[config.mk]
export PLATFORM = asap7
export DESIGN_NAME = x_or_reduce_pipe
export DESIGN_NICKNAME = d
export VERILOG_FILES = /design/src/rtl/x_or_reduce_pipe.sv
export SDC_FILE = /design/constraint.sdc
export NUM_CORES = 1
export LEC_CHECK = 0
export BUFFER_PORTS_ARGS = -buffer_cell BUFx2_ASAP7_75t_R
export CORE_MARGIN = 3
export CORE_UTILIZATION = 49
export CORNER = WC
export DETAILED_ROUTE_END_ITERATION = 6
export GPL_ROUTABILITY_DRIVEN = 0
export HOLD_SLACK_MARGIN = 3.0
export PLACE_DENSITY = 0.76
export SLEW_MARGIN = 10
export SYNTH_ARGS = -nofsm -noshare
export SYNTH_HDL_FRONTEND = slang
export SYNTH_SLANG_ARGS = --single-unit
[constraint.sdc]
# times in ps, capacitances in fF
create_clock -name CLK -period 228 [get_ports CLK]
set_input_delay 11.4 -clock CLK [delete_from_list [all_inputs] [get_ports CLK]]
set_output_delay 11.4 -clock CLK [all_outputs]
set_load 1 [all_outputs]
[src/rtl/x_or_reduce_pipe.sv]
// Pipelined WIDTH-input OR reduction built from registered FANIN-input OR nodes,
// with a valid pipeline, clock enable, sticky event flag and per-bit capture.
module x_or_reduce_pipe #(
    parameter int WIDTH     = 9,
    parameter int FANIN     = 4,
    parameter bit STICKY_EN = 1'b1,
    parameter     LOC       = "UNPLACED"
) (
    input  logic             CLK,
    input  logic             RSTN,
    input  logic             CE,
    input  logic [WIDTH-1:0] I,
    input  logic             IVALID,
    input  logic             CLR,
    output logic             O,
    output logic             OVALID,
    output logic             STICKY_O,
    output logic [WIDTH-1:0] CAP
);

    function automatic int level_width(input int k);
        int n;
        n = WIDTH;
        for (int i = 32'sd0; i < k; i++) begin
            n = (n + FANIN - 32'sd1) / FANIN;
        end
        return n;
    endfunction

    function automatic int calc_latency();
        int n;
        int l;
        n = WIDTH;
        l = 32'sd0;
        // A single-bit input still gets one register stage.
        for (int i = 32'sd0; i < 32'sd16; i++) begin
            if ((l == 32'sd0) || (n > 32'sd1)) begin
                n = (n + FANIN - 32'sd1) / FANIN;
                l = l + 32'sd1;
            end
        end
        return l;
    endfunction

    localparam int LAT = calc_latency();

    for (genvar k = 1; k <= LAT; k++) begin : g_lvl
        localparam int NW   = level_width(k);
        localparam int PW   = level_width(k - 1);
        localparam int PADW = NW * FANIN;

        logic [PW-1:0]   src_s;
        logic            src_vld_s;
        logic [PADW-1:0] pad_s;
        logic [NW-1:0]   node_s;
        logic [NW-1:0]   data_r;
        logic            valid_r;

        if (k == 1) begin : g_first
            assign src_s     = I;
            assign src_vld_s = IVALID;
        end else begin : g_next
            assign src_s     = g_lvl[k-1].data_r;
            assign src_vld_s = g_lvl[k-1].valid_r;
        end

        // Inputs missing from a partial last node read as zero.
        assign pad_s = PADW'(src_s);

        // One OR node per FANIN-wide group of the previous level.
        always_comb begin
            node_s = {NW{1'b0}};
            for (int j = 32'sd0; j < NW; j++) begin
                node_s[j] = |pad_s[j*FANIN +: FANIN];
            end
        end

        // Level register: data loads regardless of valid, both freeze when CE is low.
        always_ff @(posedge CLK or negedge RSTN) begin
            if (!RSTN) begin
                data_r  <= {NW{1'b0}};
                valid_r <= 1'b0;
            end else if (CE) begin
                data_r  <= node_s;
                valid_r <= src_vld_s;
            end
        end
    end

    assign O      = g_lvl[LAT].data_r[0];
    assign OVALID = g_lvl[LAT].valid_r;

    if (STICKY_EN) begin : g_sticky
        logic             sticky_r;
        logic [WIDTH-1:0] cap_r;

        // Sticky flag: a new valid O=1 event wins over a simultaneous clear.
        always_ff @(posedge CLK or negedge RSTN) begin
            if (!RSTN) begin
                sticky_r <= 1'b0;
            end else if (CE && OVALID && O) begin
                sticky_r <= 1'b1;
            end else if (CLR) begin
                sticky_r <= 1'b0;
            end
        end

        // Capture: on clear-with-accumulate only the new sample's bits survive.
        always_ff @(posedge CLK or negedge RSTN) begin
            if (!RSTN) begin
                cap_r <= {WIDTH{1'b0}};
            end else if (CE && IVALID) begin
                cap_r <= CLR ? I : (cap_r | I);
            end else if (CLR) begin
                cap_r <= {WIDTH{1'b0}};
            end
        end

        assign STICKY_O = sticky_r;
        assign CAP      = cap_r;
    end else begin : g_no_sticky
        assign STICKY_O = 1'b0;
        assign CAP      = {WIDTH{1'b0}};
    end

endmodule

==> reports/summary.md, run 1 <==
### Global routing
• global router's overall resource usage: 3.080%
• number of global-route vias before repair: 815
• total overflow reported by the global router: 0
• global-route wire length before repair: 419 um
• pin count of the biggest net entering global routing: 17

### Cells and area
• filler cell count: 86
• final-stage net count: 143
• FF/Latch Area: 6.065 sq um
• top library cells by usage in the layout, fill and taps aside: BUFx2_ASAP7_75t_R, DFFASRHQNx1_ASAP7_75t_R, TIEHIx1_ASAP7_75t_R
• final design instance area without fill: 15.31 sq um
• synth-to-layout area growth: 50.65%
• most frequent standard cell in the layout excluding fill and tap cells: BUFx2_ASAP7_75t_R
• fraction of the core area covered by cells at the end of the flow: 84.34%
• fraction of final layout cells sized beyond drive strength 1: 49.22%
• multi-input combinational cell area: 2.362 sq um
• Inserted Diodes: 0

### Setup path
• logic depth of the worst register-to-register path: 3
• Crit path largest cell delay: 99 ps
• Worst setup EP type: output pin
• slowest CP cell: DFFASRHQNx1_ASAP7_75t_R
• worst path buffer plus inverter count: 2
• critical path required time: 217 ps
• cell-by-cell listing of the critical path: INVx1, BUFx3
• path type of the worst setup path: flip-flop to output pin
• cell family with the largest share of critical-path delay: flip-flops
• Critical Path Source Type: flip-flop
• Crit. path cell count: 2
• highest fanout seen on the critical path: 2
• data arrival time of the critical path: 217 ps

### Timing
• PnR worst setup slack: -0.3972 ps
• actual slew at the worst max-slew pin: 105.3 ps
• final count of pins violating max slew: 0
• upper clock frequency limit: 4.378 GHz
• total count of hold-check failures in the final report: 0
• Max-Slew Margin vs Limit: 67.11%
• Final Cycle Share: 100.2%
• maximum clock skew at final layout: 0.4102 ps
• count of endpoints failing setup in the final report: 1
• unrepaired setup endpoints after global routing: yes
• Final Critical Period: 228.4 ps

### Drt
• ANT nets after route: 0
• routed wirelength normalized by instance count: 1.696 um
• DR DRC count: 0
• DRT Wirelength: 268 um
• total via count after detailed routing: 864
• number of iterations in the first detailed-routing pass: 4
• per-cell via count in the routed design: 5.468
• number of DRC violations after detailed-routing iteration 0: 29

### Synthesis
• number of library cell types mapped by synthesis: 15
• combined area of all synthesized cells: 10.16 sq um
• flip-flop and latch count after synthesis: 16
• register area share after synthesis: 59.68%
• Avg Synthesized Cell Area: 0.1517 sq um
• count of synthesis-stage warnings from yosys: 1
• Synth Instances: 67

### Power
• leak pwr: 0.1479 uW
• switching power: 36.60 uW
• power per cell area: 8575 mW/mm^2
• share of total power in the clock network: 32.4%
• net switching share of the total power: 27.88%
• logic gate share of total power: 24.0%
• Max rail drop VDD: 3.515 mV
• Reg power frac: 43.6%
• internal power summed over all cells: 94.52 uW

### Min path
• Hold Path Class: input pin to flip-flop
• number of instances on the worst hold path: 3

### Floorplan
• I/O pins: 26
• die area: 111.4 sq um
• placeable core region: 18.15 sq um
• chip width: 10.55 um
• starting utilization of the core area: 55.98%
• row count: 15
• die outline height: 10.55 um

### CTS
• count of clock tree sinks: 16
• clock network latency to the later pin of the worst-skew pair: 65 ps
• CTS tree: done
• Inserted Clock Buffers: 3
• post-CTS clock slew at the launch and capture registers of the worst setup and hold paths: 44 ps
• library cell used as clock root buffer: BUFx2_ASAP7_75t_R
• depth of the CTS H-tree: 1
• Max Buffers Root-to-Sink: 2

### Placement
• DP Wirelength: 198.3 um
• number of port buffers: 25
• area of placed instances: 12.70 sq um

### Outcome
• outcome: finished with violations
• violated checks: negative setup slack

### Job
• max cap viols: 0

cells by family (layout without fill, tap and decap cells):
| logic type | Yosys count | count (layout) | synth area share (%) |
|---|---|---|---|
| AO/OA/AOI/OAI | 16 | 16 | 17.36 |
| buffers and inverters | 28 | 74 | 16.64 |
| flip-flops | 16 | 16 | 59.68 |
| other | 1 | 16 | 0.4304 |
| AND/OR/NAND/NOR | 6 | 6 | 5.882 |
routing by layer:
| metal | routed length [um] | global-route usage [%] | vias to the layer above | share of wire [%] |
|---|---|---|---|---|
| M4 | 47 | 2.560 | 17 | 18 |
| M1 | - | - | 321 | - |
| M2 | 69 | 5.036 | 440 | 26 |
| M7 | 0 | 0 | - | 0 |
| M3 | 129 | 5.900 | 86 | 48 |
| M6 | 0 | 0 | 0 | 0 |
| M5 | 22 | 1.708 | 0 | 8.2 |
registers in the layout, summed over array words and instances (netlist names):
| name | flops |
|---|---|
| CAP | 9 |
| g_lvl.data_r | 3 |
| O | 1 |
| OVALID | 1 |
| STICKY_O | 1 |
| g_lvl.valid_r | 1 |
what timing repair did:
item                       4_1_cts  5_1_grt
setup buffers                    2        0
hold buffers                    26        0
hold endpoints to repair        30        0
setup endpoints to repair        2       11
gates resized for setup          2       10
stage by stage:
| step | hold WS, ps | power [uW] | cells | TNS [ps] | setup slack (ps) |
|---|---|---|---|---|---|
| detailed placement | 31.51 | 81.30 | 126 | 0 | 36.29 |
| finish | 13.88 | 131.3 | 158 | -0.3972 | -0.3972 |
| global placement | 31.18 | 80.86 | 126 | 0 | 36.33 |
| floorplan | -16.85 | 73.71 | 82 | 0 | 12.87 |
| global route | 12.57 | 135.2 | 158 | -35.24 | -9.942 |
| CTS | 12.97 | 129.8 | 158 | -1.784 | -1.784 |
power by group through the flow:
stage               logic [uW]  clock network [uW]  registers [uW]
floorplan                 15.5                   0            58.2
global placement          22.5                   0            58.4
detailed placement        22.7                   0            58.6
CTS                       30.2                42.5            57.2
global route              33.7                44.1            57.4
finish                    31.5                42.6            57.2
worst register-to-register path, stage delays in order (launching register included):
cell                     delay [ps]
DFFASRHQNx1_ASAP7_75t_R         110
NOR2x1_ASAP7_75t_R               23
AO21x1_ASAP7_75t_R               27
BUFx2_ASAP7_75t_R                27
area by class of cell:
class,instances,area share (%)
sequential,16,39.62
tap,30,5.714
timing repair buffer,54,27.24
multi-input combinational,22,15.43
clock buffer,4,2.571
inverter,16,4.857
tie,16,4.571
Yosys cell counts:
cell type	n	area [sq um]
AND4x1_ASAP7_75t_R	1	0.1021
AO21x1_ASAP7_75t_R	2	0.1750
AO32x1_ASAP7_75t_R	10	1.166
AOI21x1_ASAP7_75t_R	1	0.1166
BUFx2_ASAP7_75t_R	10	0.7290
BUFx3_ASAP7_75t_R	1	0.08748
BUFx6f_ASAP7_75t_R	1	0.1458
DFFASRHQNx1_ASAP7_75t_R	16	6.065
INVx1_ASAP7_75t_R	15	0.6561
INVx3_ASAP7_75t_R	1	0.07290
NAND2x1_ASAP7_75t_R	1	0.08748
NOR2x1_ASAP7_75t_R	2	0.1750
OA21x2_ASAP7_75t_R	3	0.3062
OR5x1_ASAP7_75t_R	2	0.2333
TIEHIx1_ASAP7_75t_R	1	0.04374
worst paths after layout:
kind	startpoint	endpoint	slack [ps]
worst min-delay path	IVALID	g_lvl[1].valid_r$_DFFE_PN0P_	14
worst max-delay path	O$_DFFE_PN0P_	O	-0.4
min in group asynchronous	RSTN	STICKY_O$_DFFE_PN0P_	18
worst min register to register	STICKY_O$_DFFE_PN0P_	STICKY_O$_DFFE_PN0P_	100
max in group asynchronous	RSTN	CAP[5]$_DFFE_PN0P_	175
worst max register to register	g_lvl[1].data_r[2]$_DFFE_PN0P_	g_lvl[1].data_r[2]$_DFFE_PN0P_	19
(Power assumes the default switching activity.)
==> run 2, diff against run 1 <==
--- a/config.mk
+++ b/config.mk
@@ -6,14 +6,14 @@
 export NUM_CORES = 1
 export LEC_CHECK = 0
 export BUFFER_PORTS_ARGS = -buffer_cell BUFx2_ASAP7_75t_R
-export CORE_MARGIN = 3
+export CORE_MARGIN = 2
 export CORE_UTILIZATION = 49
 export CORNER = WC
 export DETAILED_ROUTE_END_ITERATION = 6
 export GPL_ROUTABILITY_DRIVEN = 0
 export HOLD_SLACK_MARGIN = 3.0
 export PLACE_DENSITY = 0.76
-export SLEW_MARGIN = 10
+export SLEW_MARGIN = 40
 export SYNTH_ARGS = -nofsm -noshare
 export SYNTH_HDL_FRONTEND = slang
 export SYNTH_SLANG_ARGS = --single-unit
==> run 2 against run 1 <==
Effect of this change: sequential share of layout area stayed put; register-to-register slack worse by 3 ps; cell count is 0.63% higher; worst setup slack better by 0.77 ps; global-route usage is 0.88 points higher; worst hold slack worse by 6.8 ps; highest routed layer unchanged; flip-flop and latch count stayed put; design area stayed put; total power is 0.63% lower; the flow now finishes without violations; clock-buffer cell count stayed put.
==> reports/summary.md, run 2 (synthesized netlist as in run 1, its figures left out) <==
### Setup path
• data arrival time of the critical path: 216 ps
• worst flop-to-flop path startpoint: OVALID$_DFFE_PN0P_
• reg-to-reg critical path endpoint: STICKY_O$_DFFE_PN0P_
• cell family with the largest share of critical-path delay: flip-flops
• worst path buffer plus inverter count: 2
• Critical Path Source Type: flip-flop
• R2R Setup Slk: 16 ps
• Crit. path cell count: 2
• Worst setup EP type: output pin
• crit path from: O$_DFFE_PN0P_
• highest fanout seen on the critical path: 2
• slowest CP cell: DFFASRHQNx1_ASAP7_75t_R
• capture point of the worst path: O
• cell-by-cell listing of the critical path: INVx1, BUFx3
• Crit path largest cell delay: 99 ps
• path type of the worst setup path: flip-flop to output pin
• logic depth of the worst register-to-register path: 3
• critical path required time: 217 ps

### Drt
• M3 WL post-DR: 117 um
• DRT Wirelength: 232 um
• routed wirelength normalized by instance count: 1.459 um
• number of iterations in the first detailed-routing pass: 2
• WL M4: 28 um
• total via count after detailed routing: 847
• per-cell via count in the routed design: 5.327
• detailed-routing wirelength on M2: 67 um
• ANT nets after route: 0
• number of DRC violations after detailed-routing iteration 0: 25
• DR DRC count: 0

### Outcome
• outcome: finished clean

### CTS
• Max Buffers Root-to-Sink: 2
• CTS tree: done
• clock network latency to the later pin of the worst-skew pair: 64 ps
• count of clock tree sinks: 16
• post-CTS clock slew at the launch and capture registers of the worst setup and hold paths: 43 ps
• depth of the CTS H-tree: 1
• Inserted Clock Buffers: 3
• library cell used as clock root buffer: BUFx2_ASAP7_75t_R

### Global routing
• number of global-route vias before repair: 837
• total overflow reported by the global router: 0
• pin count of the biggest net entering global routing: 17
• global router's overall resource usage: 3.958%
• global-route wire length before repair: 381 um

### Cells and area
• fraction of final layout cells sized beyond drive strength 1: 48.82%
• most frequent standard cell in the layout excluding fill and tap cells: BUFx2_ASAP7_75t_R
• synth-to-layout area growth: 50.65%
• max reg flops: 9
• final-stage net count: 142
• Inserted Diodes: 0
• multi-input combinational cell area: 2.362 sq um
• top library cells by usage in the layout, fill and taps aside: BUFx2_ASAP7_75t_R, DFFASRHQNx1_ASAP7_75t_R, TIEHIx1_ASAP7_75t_R
• fraction of the core area covered by cells at the end of the flow: 79.07%
• filler cell count: 100
• FF/Latch Area: 6.065 sq um

### Power
• post-layout total power: 130.5 uW
• leak pwr: 0.1477 uW
• Max rail drop VDD: 3.395 mV
• power per cell area: 8521 mW/mm^2

### Timing
• maximum clock skew at final layout: 4.948 ps
• Sum Neg Setup Slack: 0 ps
• Final Critical Period: 227.6 ps
• final count of pins violating max slew: 0
• actual slew at the worst max-slew pin: 104.3 ps
• unrepaired setup endpoints after global routing: yes
• Final Cycle Share: 99.84%
• Max-Slew Margin vs Limit: 67.40%
• upper clock frequency limit: 4.393 GHz
• total count of hold-check failures in the final report: 0
• count of endpoints failing setup in the final report: 0

### Floorplan
• chip width: 8.554 um
• I/O pins: 26
• row count: 16
• starting utilization of the core area: 52.48%
• die area: 73.17 sq um
• placeable core region: 19.36 sq um
• die outline height: 8.554 um

### Min path
• Hold Path Class: input pin to flip-flop

### Job
• max cap viols: 0

### Placement
• number of port buffers: 25
• DP Wirelength: 164.2 um

==> run 2: cell count changes in the layout (fill, tap and decap cells not counted), sizes merged <==
| cell | before | now |
|---|---|---|
| BUF | 58 | 57 |
==> run 2: through the flow <==
step | std cells | setup WS (ps) | instance area [sq um] | hold WS, ps
4_1_cts | 159 | 0.7954 | 15.15 | 4.437
3_3_place_gp | 128 | 40.54 | 12.76 | 31.18
2_1_floorplan | 82 | 12.87 | 10.82 | -16.85
3_5_place_dp | 128 | 36.33 | 12.76 | 30.96
5_1_grt | 159 | -12.33 | 15.31 | 7.161
6_report | 159 | 0.3684 | 15.31 | 7.080
==> run 2: worst reg2reg max path, stage by stage (launching register included) <==
cell and delay [ps]:
DFFASRHQNx1_ASAP7_75t_R 101, INVx2_ASAP7_75t_R 19, BUFx2_ASAP7_75t_R 30, AO32x1_ASAP7_75t_R 35
==> run 2: how the worst min path moves through the flow <==
| stage | from | endpoint | cells after the start |
|---|---|---|---|
| finish | CLR | STICKY_O$_DFFE_PN0P_ | 3 |
| global placement | RSTN | CAP[0]$_DFFE_PN0P_ | 1 |
| floorplan | RSTN | CAP[0]$_DFFE_PN0P_ | 0 |
| global route | CLR | STICKY_O$_DFFE_PN0P_ | 3 |
| CTS | CLR | STICKY_O$_DFFE_PN0P_ | 3 |
| detailed placement | RSTN | CAP[3]$_DFFE_PN0P_ | 1 |
==> run 2: repair_timing <==
action / CTS / global route
endpoints found under the setup margin: 2 / 12
gates resized for setup: 2 / 11
hold endpoints to repair: 29 / 0
setup buffers: 2 / 0
hold buffers: 25 / 0
==> run 2: area by class of cell <==
| type | instances | area share, % |
|---|---|---|
| clock buffers | 4 | 2.571 |
| flip-flops and latches | 16 | 39.62 |
| inverters | 16 | 4.857 |
| repair buffers | 53 | 26.86 |
| well taps | 32 | 6.095 |
| tie cells | 16 | 4.571 |
| multi-input cells | 22 | 15.43 |
==> run 2: power by group <==
| part | switching (uW) | internal [uW] | total, uW |
|---|---|---|---|
| clock network | 20.0 | 22.1 | 42.1 |
| registers | 1.92 | 55.1 | 57.0 |
| logic | 13.9 | 17.3 | 31.3 |
| total | 35.8 | 94.5 | 130 |
==> run 2: routing by layer <==
| layer | track usage, % | share of wire [%] | up-vias |
|---|---|---|---|
| M1 | - | - | 319 |
| M2 | 6.851 | 29 | 432 |
| M3 | 8.008 | 50 | 72 |
| M4 | 2.053 | 12 | 24 |
| M5 | 2.462 | 7.8 | 0 |
| M6 | 0 | 0 | 0 |
| M7 | 0 | 0 | - |
